**config.mk**
```make
export PLATFORM = asap7
export DESIGN_NAME = lift_floor_controller
export DESIGN_NICKNAME = d
export VERILOG_FILES = /design/src/rtl/lift_floor_controller.sv
export SDC_FILE = /design/constraint.sdc
export NUM_CORES = 1
export LEC_CHECK = 0
export ABC_CLOCK_PERIOD_IN_PS = 430
export BUFFER_PORTS_ARGS = -buffer_cell BUFx2_ASAP7_75t_R
export CAP_MARGIN = 20
export CORE_MARGIN = 1
export CORE_UTILIZATION = 63
export CORNER = BC
export CTS_CLUSTER_DIAMETER = 25
export CTS_CLUSTER_SIZE = 14
export DETAILED_ROUTE_END_ITERATION = 10
export GPL_TIMING_DRIVEN = 1
export PLACE_DENSITY = 0.92
export SETUP_SLACK_MARGIN = 10.0
export SLEW_MARGIN = 20
export SYNTH_ARGS = -nofsm -noshare
export SYNTH_HDL_FRONTEND = slang
export SYNTH_SLANG_ARGS = --single-unit
```
**constraint.sdc**
```tcl
# times in ps, capacitances in fF
create_clock -name clk -period 430 [get_ports clk]
set_input_delay 43 -clock clk [delete_from_list [all_inputs] [get_ports clk]]
set_output_delay 43 -clock clk [all_outputs]
set_load 0.5 [all_outputs]
```
**src/rtl/lift_floor_controller.sv**
```systemverilog
// Three-floor lift motion/door FSM with latched call requests and a shared down-counter timer.
// Optional emergency stop enabled by defining LIFT_ESTOP_EN (adds estop input and halted output).
module lift_floor_controller #(
  parameter int TRAVEL_CYCLES = 50,
  parameter int DOOR_CYCLES   = 100,
  parameter int TIMER_W       = 8
) (
  input  logic       clk,
  input  logic       rst,
  input  logic [2:0] req,
`ifdef LIFT_ESTOP_EN
  input  logic       estop,
  output logic       halted,
`endif
  output logic [2:0] floor_state,
  output logic [1:0] direction,
  output logic       door_open,
  output logic [2:0] pending
);

  localparam logic [1:0] IDLE      = 2'd0;
  localparam logic [1:0] MOVE_UP   = 2'd1;
  localparam logic [1:0] MOVE_DOWN = 2'd2;
  localparam logic [1:0] DOOR_OPEN = 2'd3;

  localparam logic [TIMER_W-1:0] TRAVEL_LOAD = TIMER_W'(TRAVEL_CYCLES - 1);
  localparam logic [TIMER_W-1:0] DOOR_LOAD   = TIMER_W'(DOOR_CYCLES - 1);

  logic [1:0]         state, state_nxt, state_d;
  logic [TIMER_W-1:0] timer, timer_nxt, timer_d;
  logic [2:0]         floor_nxt, floor_d, clr;
  logic               last_dir, last_dir_nxt, last_dir_d;
  logic               load, freeze;

  function automatic logic above(input logic [2:0] f, input logic [2:0] p);
    return (f[0] & (p[1] | p[2])) | (f[1] & p[2]);
  endfunction

  function automatic logic below(input logic [2:0] f, input logic [2:0] p);
    return (f[2] & (p[1] | p[0])) | (f[1] & p[0]);
  endfunction

  // Idle scheduling rule: serve current floor first, then prefer the last travel direction.
  function automatic logic [1:0] pick(input logic [2:0] f, input logic [2:0] p, input logic ld);
    logic a, b;
    a = above(f, p);
    b = below(f, p);
    if (|(f & p))    return DOOR_OPEN;
    else if (a && b) return ld ? MOVE_UP : MOVE_DOWN;
    else if (a)      return MOVE_UP;
    else if (b)      return MOVE_DOWN;
    return IDLE;
  endfunction

`ifdef LIFT_ESTOP_EN
  assign freeze = estop;
`else
  assign freeze = 1'b0;
`endif

  always_comb begin
    state_nxt = state;
    floor_nxt = floor_state;
    load      = 1'b0;
    case (state)
      IDLE: begin
        state_nxt = pick(floor_state, pending, last_dir);
        load      = 1'b1;
      end
      MOVE_UP: begin
        if (timer == '0) begin
          floor_nxt = floor_state[2] ? floor_state : {floor_state[1:0], 1'b0};
          load      = 1'b1;
          if (|(pending & floor_nxt))     state_nxt = DOOR_OPEN;
          else if (above(floor_nxt, pending)) state_nxt = MOVE_UP;
          else                            state_nxt = IDLE;
        end
      end
      MOVE_DOWN: begin
        if (timer == '0) begin
          floor_nxt = floor_state[0] ? floor_state : {1'b0, floor_state[2:1]};
          load      = 1'b1;
          if (|(pending & floor_nxt))     state_nxt = DOOR_OPEN;
          else if (below(floor_nxt, pending)) state_nxt = MOVE_DOWN;
          else                            state_nxt = IDLE;
        end
      end
      default: begin
        // A call for the open floor keeps the door open instead of being latched.
        if (|(req & floor_state)) begin
          state_nxt = DOOR_OPEN;
          load      = 1'b1;
        end else if (timer == '0) begin
          state_nxt = pick(floor_state, pending, last_dir);
          load      = 1'b1;
        end
      end
    endcase

    if (!load)                       timer_nxt = timer - TIMER_W'(1);
    else if (state_nxt == DOOR_OPEN) timer_nxt = DOOR_LOAD;
    else if (state_nxt == IDLE)      timer_nxt = '0;
    else                             timer_nxt = TRAVEL_LOAD;

    if (state_nxt == MOVE_UP)        last_dir_nxt = 1'b1;
    else if (state_nxt == MOVE_DOWN) last_dir_nxt = 1'b0;
    else                             last_dir_nxt = last_dir;

    state_d    = freeze ? state       : state_nxt;
    floor_d    = freeze ? floor_state : floor_nxt;
    timer_d    = freeze ? timer       : timer_nxt;
    last_dir_d = freeze ? last_dir    : last_dir_nxt;
    clr        = (state_d == DOOR_OPEN) ? floor_d : 3'b000;
  end

  always_ff @(posedge clk or posedge rst) begin
    if (rst) begin
      state       <= IDLE;
      floor_state <= 3'b001;
      timer       <= '0;
      last_dir    <= 1'b1;
      pending     <= 3'b000;
    end else begin
      state       <= state_d;
      floor_state <= floor_d;
      timer       <= timer_d;
      last_dir    <= last_dir_d;
      pending     <= (pending | req) & ~clr;
    end
  end

`ifdef LIFT_ESTOP_EN
  always_ff @(posedge clk or posedge rst) begin
    if (rst) halted <= 1'b0;
    else     halted <= estop;
  end
`endif

  assign direction = (state == MOVE_UP)   ? 2'b01 :
                     (state == MOVE_DOWN) ? 2'b10 : 2'b00;
  assign door_open = (state == DOOR_OPEN);

endmodule

```
Word level (Yosys, flattened, before mapping)
Cells that the tools add are included.
W data, S select, Z words.
{"block": "word_totals", "inputBits": 5, "elab_cells": 84, "ff_bits": 17, "out_inout_bits": 9}
{"block": "op_classes", "n_addsub": 1, "mux": 40, "n_eq_ne": 6, "reduce_logical": 11, "bitwise": 21}
{"operator": "$mux W2", "n": 16}
{"operator": "$and A3 B3 Y3", "n": 5}
{"operator": "$mux W3", "n": 5}
{"operator": "$reduce_or A3 Y1", "n": 5}
{"operator": "$mux W1", "n": 13}
{"operator": "$and A1 B1 Y1", "n": 8}
{"operator": "$eq A2 B2 Y1 const B", "n": 4}
{"operator": "$logic_not A8 Y1", "n": 1}
{"operator": "$mux W8", "n": 1}
{"operator": "$sub A8 B1 Y8 const B", "n": 1}
{"operator": "$mux W7", "n": 1}
{"operator": "$mux W6", "n": 1}
{"operator": "$or A1 B1 Y1", "n": 6}
{"operator": "$pmux W2 S3", "n": 1}
{"operator": "$pmux W3 S2", "n": 1}
{"operator": "$eq A2 B1 Y1 const B", "n": 2}
{"operator": "$logic_not A2 Y1", "n": 2}
{"operator": "$not A3 Y3", "n": 1}
{"operator": "$or A3 B3 Y3", "n": 1}
{"operator": "$pmux W1 S2", "n": 1}
{"operator": "$reduce_bool A2 Y1", "n": 1}
{"operator": "$reduce_or A2 Y1", "n": 1}
{"operator": "$logic_and A1 B1 Y1", "n": 1}

Logic depth before layout (Yosys ltp)
Gate-level depths: netlist of the first run.
{"block": "depth", "ltp_word": 18, "depth_mapped": 8, "mapped_depth_nobuf": 7}

Least setup slack after synthesis of the first run
Ideal clock, no wire load.
{"block": "synth_timing", "kind": "reg2reg", "start": "register timer[0]", "end": "register timer[1]", "setup_ps": 14.7, "arrival_ps": 197.0, "period_less_slack_ps": 211.6, "n_path_buf": 1, "path_stages_with_launch": 9, "required_time_ps": 415.3, "slack_ps": 218.4, "cell_sequence": "DFFASRHQNx1 AND4x1 BUFx6f NAND2x1 OA31x2 AO211x2 INVx5 AND3x4 AO21x2"}
{"block": "synth_between", "elab_chain_cells": 7, "word_cells_on_any_way": 13, "classes_between": "add/sub (1); eq/ne (1); mux (10); reduce/logical (1)"}
{"element": "from (decl)", "line": "30", "rtl": "logic [TIMER_W-1:0] timer, timer_nxt, timer_d;"}
{"element": "from (signal assigned)", "line": "126", "rtl": "timer <= timer_d;"}
{"element": "$logic_not A8 Y1 (*)", "line": "71, 80, 93"}
{"element": "$mux W2", "line": "93", "rtl": "end else if (timer == '0) begin"}
{"element": "$mux W2", "line": "90", "rtl": "if (|(req & floor_state)) begin"}
{"element": "$pmux W2 S3 (*)", "line": "65", "rtl": "case (state)"}
{"element": "via state_d[1]", "line": "29", "rtl": "logic [1:0] state, state_nxt, state_d;"}
{"element": "$eq A2 B2 Y1 (*)", "line": "101", "rtl": "else if (state_nxt == DOOR_OPEN) timer_nxt = DOOR_LOAD;"}
{"element": "$mux W7 (*)", "line": "101"}
{"element": "$mux W8 (*)", "line": "100", "rtl": "if (!load) timer_nxt = timer - TIMER_W'(1);"}
{"element": "via timer_d[1]", "line": "30"}
Mark *: on every way through the listed nets, which the timed path passes. The rest lies on a longest branch.
A chain may end at the register's enable or synchronous reset.

Worst setup path in the final report of the first run
{"block": "layout_timing", "start": "register floor_state[0]", "end": "register pending[0]"}
{"block": "layout_between", "elab_chain_cells": 16, "word_cells_on_any_way": 47, "classes_between": "eq/ne (1); mux (27); bitwise (14); reduce/logical (5)"}
{"element": "from (decl)", "line": "15", "rtl": "output logic [2:0] floor_state,"}
{"element": "from (signal assigned)", "line": "125", "rtl": "floor_state <= floor_d;"}
{"element": "$and A1 B1 Y1", "line": "36", "rtl": "return (f[0] & (p[1] | p[2])) | (f[1] & p[2]);"}
{"element": "$or A1 B1 Y1", "line": "36"}
{"element": "$mux W1 or $logic_and A1 B1 Y1 (tied branches)", "line": "50, 49"}
{"element": "$mux W1", "line": "49", "rtl": "else if (a && b) return ld ? MOVE_UP : MOVE_DOWN;"}
{"element": "$mux W1", "line": "48", "rtl": "if (|(f & p)) return DOOR_OPEN;"}
{"element": "$mux W1", "line": "93"}
{"element": "$mux W1", "line": "90"}
{"element": "$mux W1", "line": "65"}
{"element": "$mux W2", "line": "52", "rtl": "return IDLE;"}
{"element": "$mux W2", "line": "93"}
{"element": "$mux W2", "line": "90"}
{"element": "$pmux W2 S3 (*)", "line": "65"}
{"element": "via state_d[1]", "line": "29"}
{"element": "$eq A2 B2 Y1 (*)", "line": "113", "rtl": "clr = (state_d == DOOR_OPEN) ? floor_d : 3'b000;"}
{"element": "$mux W3 (*)", "line": "113"}
{"element": "$not A3 Y3 (*)", "line": "128", "rtl": "pending <= (pending | req) & ~clr;"}
{"element": "$and A3 B3 Y3 (*)", "line": "128"}
{"element": "to (signal assigned)", "line": "128"}
{"element": "to (decl)", "line": "18", "rtl": "output logic [2:0] pending"}
Mark *: on every way through the listed nets, which the timed path passes. The rest lies on a longest branch. The select of a mux whose other input is x is not followed.

==> results.md, run 1 <==
* Status: completed
* Share of layout cells above drive strength 1 at 38.96%
* GRT Overall Usage at 8.060%
* Critical path peak fanout at 14
* CTS sink cnt at 17
* HP Class: in -> reg
* Pins Over Slew Limit at 0
* Crit path cell chain: OA22x2 -> AND3x1 -> AO32x2 -> AO211x2 -> INVx5 -> AND3x4 -> AOI22x1
* CP peak stage delay at 75 ps
* Min Hold Slack at 18.77 ps
* Yosys warning total at 1
* Final instance area at 20.28 sq um
* M3 WL at 166 microns
* Largest net degree at the start of global routing at 18
* DPL Wire Length at 254.3 microns
* Worst path bufs/invs at 1
* Area growth, synth to finish at 10.22%
* Avg Vias per Cell at 7.063
* Commonest cells post-synth: DFFASRHQNx1, INVx1, AO21x1, AND3x1, AOI21x1
* Port Buf Inserts at 13
* Ant diodes at 0
* Top post-synthesis cells by area: DFFASRHQNx1, AOI21x1, BUFx6f
* Die width at 7.404 microns
* Worst-path clk slew at 25 ps
* Drt drc at 0
* Setup tns final at 0 ps
* RSZ-0062 raised after global routing: false
* Total CTS buffers at 3
* Global route overflow at 0
* Post-synth cell types at 38
* TritonCTS clock tree: done
* Worst EP arrival at 261 ps
* Crit path capture type: flip-flop
* Synth top area share at 35.02%
* Slew @ Worst Pin at 102.7 ps
* Layout Nets at 160
* Die height at 7.404 microns
* CP Launch Type: flip-flop
* Routed wl M4 at 42 microns
* Skew final at 2.831 ps
* Rows at 19
* Core Area at 27.43 sq um
* Hold_buf cts at 0
* First-pass GRT wire length at 548 microns
* Tcrit/Tclk final at 55.71%
* Cell Pwr Density at 3873 nW/um^2
* Post-place instance area at 19.97 sq um
* Rel. slew slack at 67.91%
* Wire length on M2 at 115 microns
* Peak supply drop at 1709 uV
* H-tree levels at 1
* Setup CP Type: reg -> reg
* Final hold violation count at 0
* Setup repair bufs after CTS at 0
* Worst-Skew Late Latency at 35 ps
* Crit path required time at 451 ps
* Fmax at 4.175 GHz
* Final ANT Viol Nets at 0
* Fillers at 135
* Final setup violating endpoints at 0
* Gpl congestion at 0.5472
* I/O pin cnt at 14
* Area leader, netlist: DFFASRHQNx1
* Post-synthesis sequential area ratio at 35.02%
* Via Count at 1,356
* Max clock buf depth at 2
* Mapped Area at 18.40 sq um
* Worst path slowest cell: DFFASRHQNx1
* Number of global-route vias before repair at 1,190
* Ys flop type: DFFASRHQNx1
* Highest routed layer: M5
* Post-synth ARST share at 100.0%
* PostCTS Resize Cnt at 0
* Largest delay share family, worst path: compound AO/OA/AOI/OAI gates
* Routed WL at 334 microns
* Die area at 54.82 sq um
* Leakage at 12.51 nW
* # Max-Cap Violations at 0
* Drt wl/cell at 1.740 microns
* Period minus WS final at 239.5 ps
* Most common cell in the synthesized netlist: DFFASRHQNx1
* Initial DRT Pass Iterations at 4
* Synth Instances at 131
* Flops & latches, synth at 17
* Initial Util at 67.09%
* Root Buffer: BUFx2
* Syn avg cell area at 0.1405 sq um
* Initial DRC count at 22
[routing by layer]
metal | vias to the layer above | global-route usage [%]
M5 | 0 | 1.958
M1 | 492 | -
M2 | 725 | 19.67
M6 | 0 | 0
M3 | 126 | 15.65
M7 | - | 0
M4 | 13 | 2.314
[kinds of logic after synthesis]
kind of cell / synth area share, %
fa+ha+maj: 0.7132
compound gates: 31.14
xor+xnor: 1.743
buf+inv: 10.62
simple gates: 20.52
flops: 35.02
other cells: 0.2377
[registers in the layout, indices dropped and copies added (netlist names)]
| signal | count |
|---|---|
| floor_state | 3 |
| timer | 8 |
| last_dir | 1 |
| state | 2 |
| pending | 3 |
[layout make-up]
class	count	area, sq um	share of cell area (%)
clock inverter	1	0.08748	0.4313
timing repair buffer	13	0.9477	4.673
tap	38	1.108	5.464
inverter	16	0.7727	3.810
tie	17	0.7436	3.666
sequential	17	6.444	31.78
multi-input combinational	87	9.958	49.10
clock buffer	3	0.2187	1.078
[layout by cell type (no fill, tap or decap), drive strengths merged]
| cell type | n |
|---|---|
| AND2 | 8 |
| AND3 | 9 |
| AND4 | 4 |
| AO21 | 11 |
| AO211 | 1 |
| AO22 | 1 |
| AO221 | 2 |
| AO222 | 1 |
| AO32 | 2 |
| AOI21 | 8 |
| AOI22 | 3 |
| BUF | 16 |
| DFFASRHQN | 17 |
| INV | 17 |
| MAJ | 1 |
| NAND2 | 3 |
| NAND3 | 1 |
| NOR2 | 4 |
| OA21 | 7 |
| OA211 | 2 |
| OA22 | 3 |
| OA222 | 2 |
| OA31 | 2 |
| OAI21 | 1 |
| OR2 | 5 |
| OR3 | 4 |
| TIEHI | 17 |
| XNOR2 | 2 |
[through the flow]
step | worst slack (ps) | cells | power [mW] | utilization [%]
finish | 190.5 | 192 | 0.07855 | 73.95
global route | 185.7 | 192 | 0.08042 | 73.95
CTS | 192.3 | 192 | 0.07829 | 73.95
detailed placement | 195.0 | 188 | 0.04715 | 72.83
global placement | 199.9 | 188 | 0.04709 | 72.83
floorplan | 218.4 | 147 | 0.04610 | -
[worst paths after layout]
kind,from,end,slack [ps],cells past startpoint
max in group asynchronous,rst,last_dir,357,2
setup reg to reg,floor_state[0],pending[0],190,7
setup / recovery,floor_state[0],pending[0],190,7
hold / removal,req[2],pending[2],19,3
min in group asynchronous,rst,timer[1],28,2
hold reg to reg,timer[7],timer[7],46,2
[power by group]
group	leakage, nW	total (mW)	internal (mW)	switching, mW
Sequential	1.98	0.0419	0.0419	0
Clock	0.196	0.0328	0.0110	0.0217
Combinational	10.3	0.00394	0.000739	0.00319
Total	12.5	0.0786	0.0536	0.0249
[worst min-delay path, delay by kind of cell]
family / cells / cell delay (ps)
AOI/OAI and AO/OA: 1 / 7
buffers and inverters: 2 / 18
(Power assumes the default switching activity.)
==> inputs of run 2 (changes only) <==
--- a/config.mk
+++ b/config.mk
@@ -5,17 +5,19 @@
 export SDC_FILE = /design/constraint.sdc
 export NUM_CORES = 1
 export LEC_CHECK = 0
-export ABC_CLOCK_PERIOD_IN_PS = 430
+export ABC_AREA = 1
+export ABC_CLOCK_PERIOD_IN_PS = 240
 export BUFFER_PORTS_ARGS = -buffer_cell BUFx2_ASAP7_75t_R
 export CAP_MARGIN = 20
+export CORE_ASPECT_RATIO = 0.5
 export CORE_MARGIN = 1
-export CORE_UTILIZATION = 63
+export CORE_UTILIZATION = 59
 export CORNER = BC
 export CTS_CLUSTER_DIAMETER = 25
 export CTS_CLUSTER_SIZE = 14
 export DETAILED_ROUTE_END_ITERATION = 10
 export GPL_TIMING_DRIVEN = 1
-export PLACE_DENSITY = 0.92
+export PLACE_DENSITY = 0.87
 export SETUP_SLACK_MARGIN = 10.0
 export SLEW_MARGIN = 20
 export SYNTH_ARGS = -nofsm -noshare
==> constraint.sdc (replaced) <==
# times in ps, capacitances in fF
create_clock -name clk -period 240 [get_ports clk]
set_input_delay 24 -clock clk [delete_from_list [all_inputs] [get_ports clk]]
set_output_delay 24 -clock clk [all_outputs]
set_load 0.5 [all_outputs]
==> run 2 against run 1 <==
Net effect: fmax up 12%; power grew 98%; area after synthesis increased by 13%; global-route usage decreased by 1.2 points; die area increased by 18%; cell area up 13%; sequential share of layout area decreased by 3.6 points; first-iteration DRC count shrank 36%; clock-buffer cell count increased by 1; clock skew increased by 0.75 ps.
==> results.md, run 2 <==
* Top post-synthesis cells by area: DFFASRHQNx1, NAND2x1, AOI21x1
* Area growth, synth to finish at 9.726%
* Port Buf Inserts at 13
* TritonCTS clock tree: done
* Worst-Skew Late Latency at 34 ps
* Slew @ Worst Pin at 107.2 ps
* Most frequent CP cell: NAND2x2
* Final hold violation count at 0
* Fmax at 4.679 GHz
* Routed WL at 320 microns
* Max clock buf depth at 2
* PostCTS Resize Cnt at 0
* Initial Util at 61.46%
* Clock Power Share at 52.4%
* Combinational group share of total power at 4.4%
* CTS sink cnt at 17
* Biggest regs: timer (8), floor_state (3), pending (3)
* Rel. slew slack at 66.49%
* Worst path slowest cell: DFFASRHQNx1
* Die height at 6.202 microns
* Period minus WS final at 213.7 ps
* Skew final at 3.578 ps
* Worst-path clk slew at 25 ps
* Ant diodes at 0
* Pins Over Slew Limit at 0
* HP Class: in -> reg
* Synth top area share at 30.93%
* NetSw at 0.04194 mW
* Cell Pwr Density at 6789 nW/um^2
* Area leader, netlist: DFFASRHQNx1
* DPL Wire Length at 265 microns
* Yosys warning total at 1
* Layout Nets at 189
* Die width at 10.40 microns
* Worst EP arrival at 235 ps
* Sw Share at 27.03%
* # Max-Cap Violations at 0
* Global route overflow at 0
* Critical path peak fanout at 7
* Internal power at 0.1132 mW
* Final ANT Viol Nets at 0
* Tcrit/Tclk final at 89.06%
* Initial DRT Pass Iterations at 3
* Sequential power share at 43.2%
* Worst Setup Slack post-DPL at 28.83 ps
* Via Count at 1,302
* GRT Overall Usage at 6.854%
* Crit path required time at 262 ps
* Syn avg cell area at 0.1353 sq um
* Leakage at 14.66 nW
* Ys flop type: DFFASRHQNx1
* Rows at 15
* Avg Vias per Cell at 6.113
* Root Buffer: BUFx2
* First-pass GRT wire length at 561 microns
* Final Util at 67.44%
* Share of layout cells above drive strength 1 at 32.24%
* Most common cell in the synthesized netlist: NAND2x1
* Crit path capture type: flip-flop
* Core Area at 33.90 sq um
* Post-synth cell types at 33
* Drt drc at 0
* CP Launch Type: flip-flop
* Setup repair bufs after CTS at 0
* Peak supply drop at 3256 uV
* Most frequent cells in the layout: NAND2x1, DFFASRHQNx1, TIEHIx1
* Setup tns final at 0 ps
* Number of global-route vias before repair at 1,277
* I/O pin cnt at 14
* CP peak stage delay at 57 ps
* Drt wl/cell at 1.502 microns
* Final setup violating endpoints at 0
* Total CTS buffers at 3
* Hold_buf cts at 0
* Flops & latches, synth at 17
* Status: completed
* Initial DRC count at 14
* Die area at 64.52 sq um
* RSZ-0062 raised after global routing: false
* Crit path cell chain: NAND2x2 -> NOR2x1 -> NAND2x2 -> INVx2 -> AOI21x1 -> AOI21x1 -> NAND2x2 -> INVx3 -> NAND2x2 -> INVx4 -> AOI21x1
* Mapped Area at 20.84 sq um
* Gpl congestion at 0.5608
* Synth Instances at 154
* H-tree levels at 1
* Largest net degree at the start of global routing at 18
* Setup ws final at 26.26 ps
* Setup CP Type: reg -> reg
* Biggest register: timer
* Post-synthesis sequential area ratio at 30.93%
* Post-synth ARST share at 100.0%
* Commonest non-fill, non-tap cell in the layout: NAND2x1
* Number of flip-flops under the largest register name at 8
* Commonest cells post-synth: NAND2x1, DFFASRHQNx1, NOR2x1, AOI21x1, OAI21x1
run 2: cell types whose count changed in the layout (fill, tap and decap cells not counted), sizes merged, moves of 5 or more:
cell   previous run  this run
NOR2              4        22
INV              17        22
AND2              8         3
AOI21             8        13
BUF              16        21
OAI21             1        12
NAND2             3        33
AO21             11         6
AND3              9         2
run 2: metrics by stage:
stage | hold slack [ps] | instances | cell area [sq um] | power, mW
finish | 1.264 | 213 | 22.86 | 0.1552
global route | 1.328 | 213 | 22.86 | 0.1582
CTS | 1.060 | 213 | 22.86 | 0.1551
detailed placement | 40.24 | 209 | 22.41 | 0.07593
global placement | 40.08 | 209 | 22.41 | 0.07593
floorplan | 25.49 | 170 | 21.53 | 0.07356
run 2: kinds of logic after synthesis:
family,after synthesis,share of synthesized area (%)
and+or+nand+nor,64,32.12
AOI/OAI and AO/OA,38,20.43
buffers and inverters,30,13.30
DFF,17,30.93
xor gates and xnor gates,3,2.379
adders and majority gates,1,0.6298
other,1,0.2099
run 2: worst paths after layout:
check	from	end	slack (ps)	cells past startpoint
worst min-delay path	req[2]	pending[2]	1	3
worst min register to register	timer[7]	timer[7]	48	2
max in group asynchronous	rst	floor_state[0]	185	2
min in group asynchronous	rst	timer[1]	10	2
worst max register to register	timer[2]	pending[1]	26	11
worst max-delay path	timer[2]	pending[1]	26	11
run 2: layout make-up:
cell class / instances / area [sq um]
Multi-Input combinational cell: 106 / 11.58
Fill cell: 188 / 11.04
Sequential cell: 17 / 6.444
Inverter: 22 / 1.473
Timing Repair Buffer: 17 / 1.298
Tap cell: 30 / 0.8748
Tie cell: 17 / 0.7436
Clock buffer: 4 / 0.4520
run 2: power groups by stage:
stage / clock (mW) / combinational, mW / sequential, mW
2_1_floorplan: 0 / 0.00428 / 0.0693
3_3_place_gp: 0 / 0.00664 / 0.0693
3_5_place_dp: 0 / 0.00664 / 0.0693
4_1_cts: 0.0814 / 0.00665 / 0.0670
5_1_grt: 0.0838 / 0.00742 / 0.0670
6_report: 0.0813 / 0.00683 / 0.0670
run 2: per-layer routing:
layer	share of wire, %	wire length [microns]	track usage (%)	vias up
M5	3.8	12	1.954	0
M6	0	0	0	0
M7	0	0	0	-
M1	-	-	-	518
M3	51	163	14.61	78
M2	35	111	14.67	692
M4	10	32	2.117	14
run 2: critical path: cells and delay by family, from the launching register on:
kind	cells	cell delay, ps
buffers and inverters	3	30
AOI/OAI and AO/OA	3	31
DFF	1	57
and+or+nand+nor	5	81
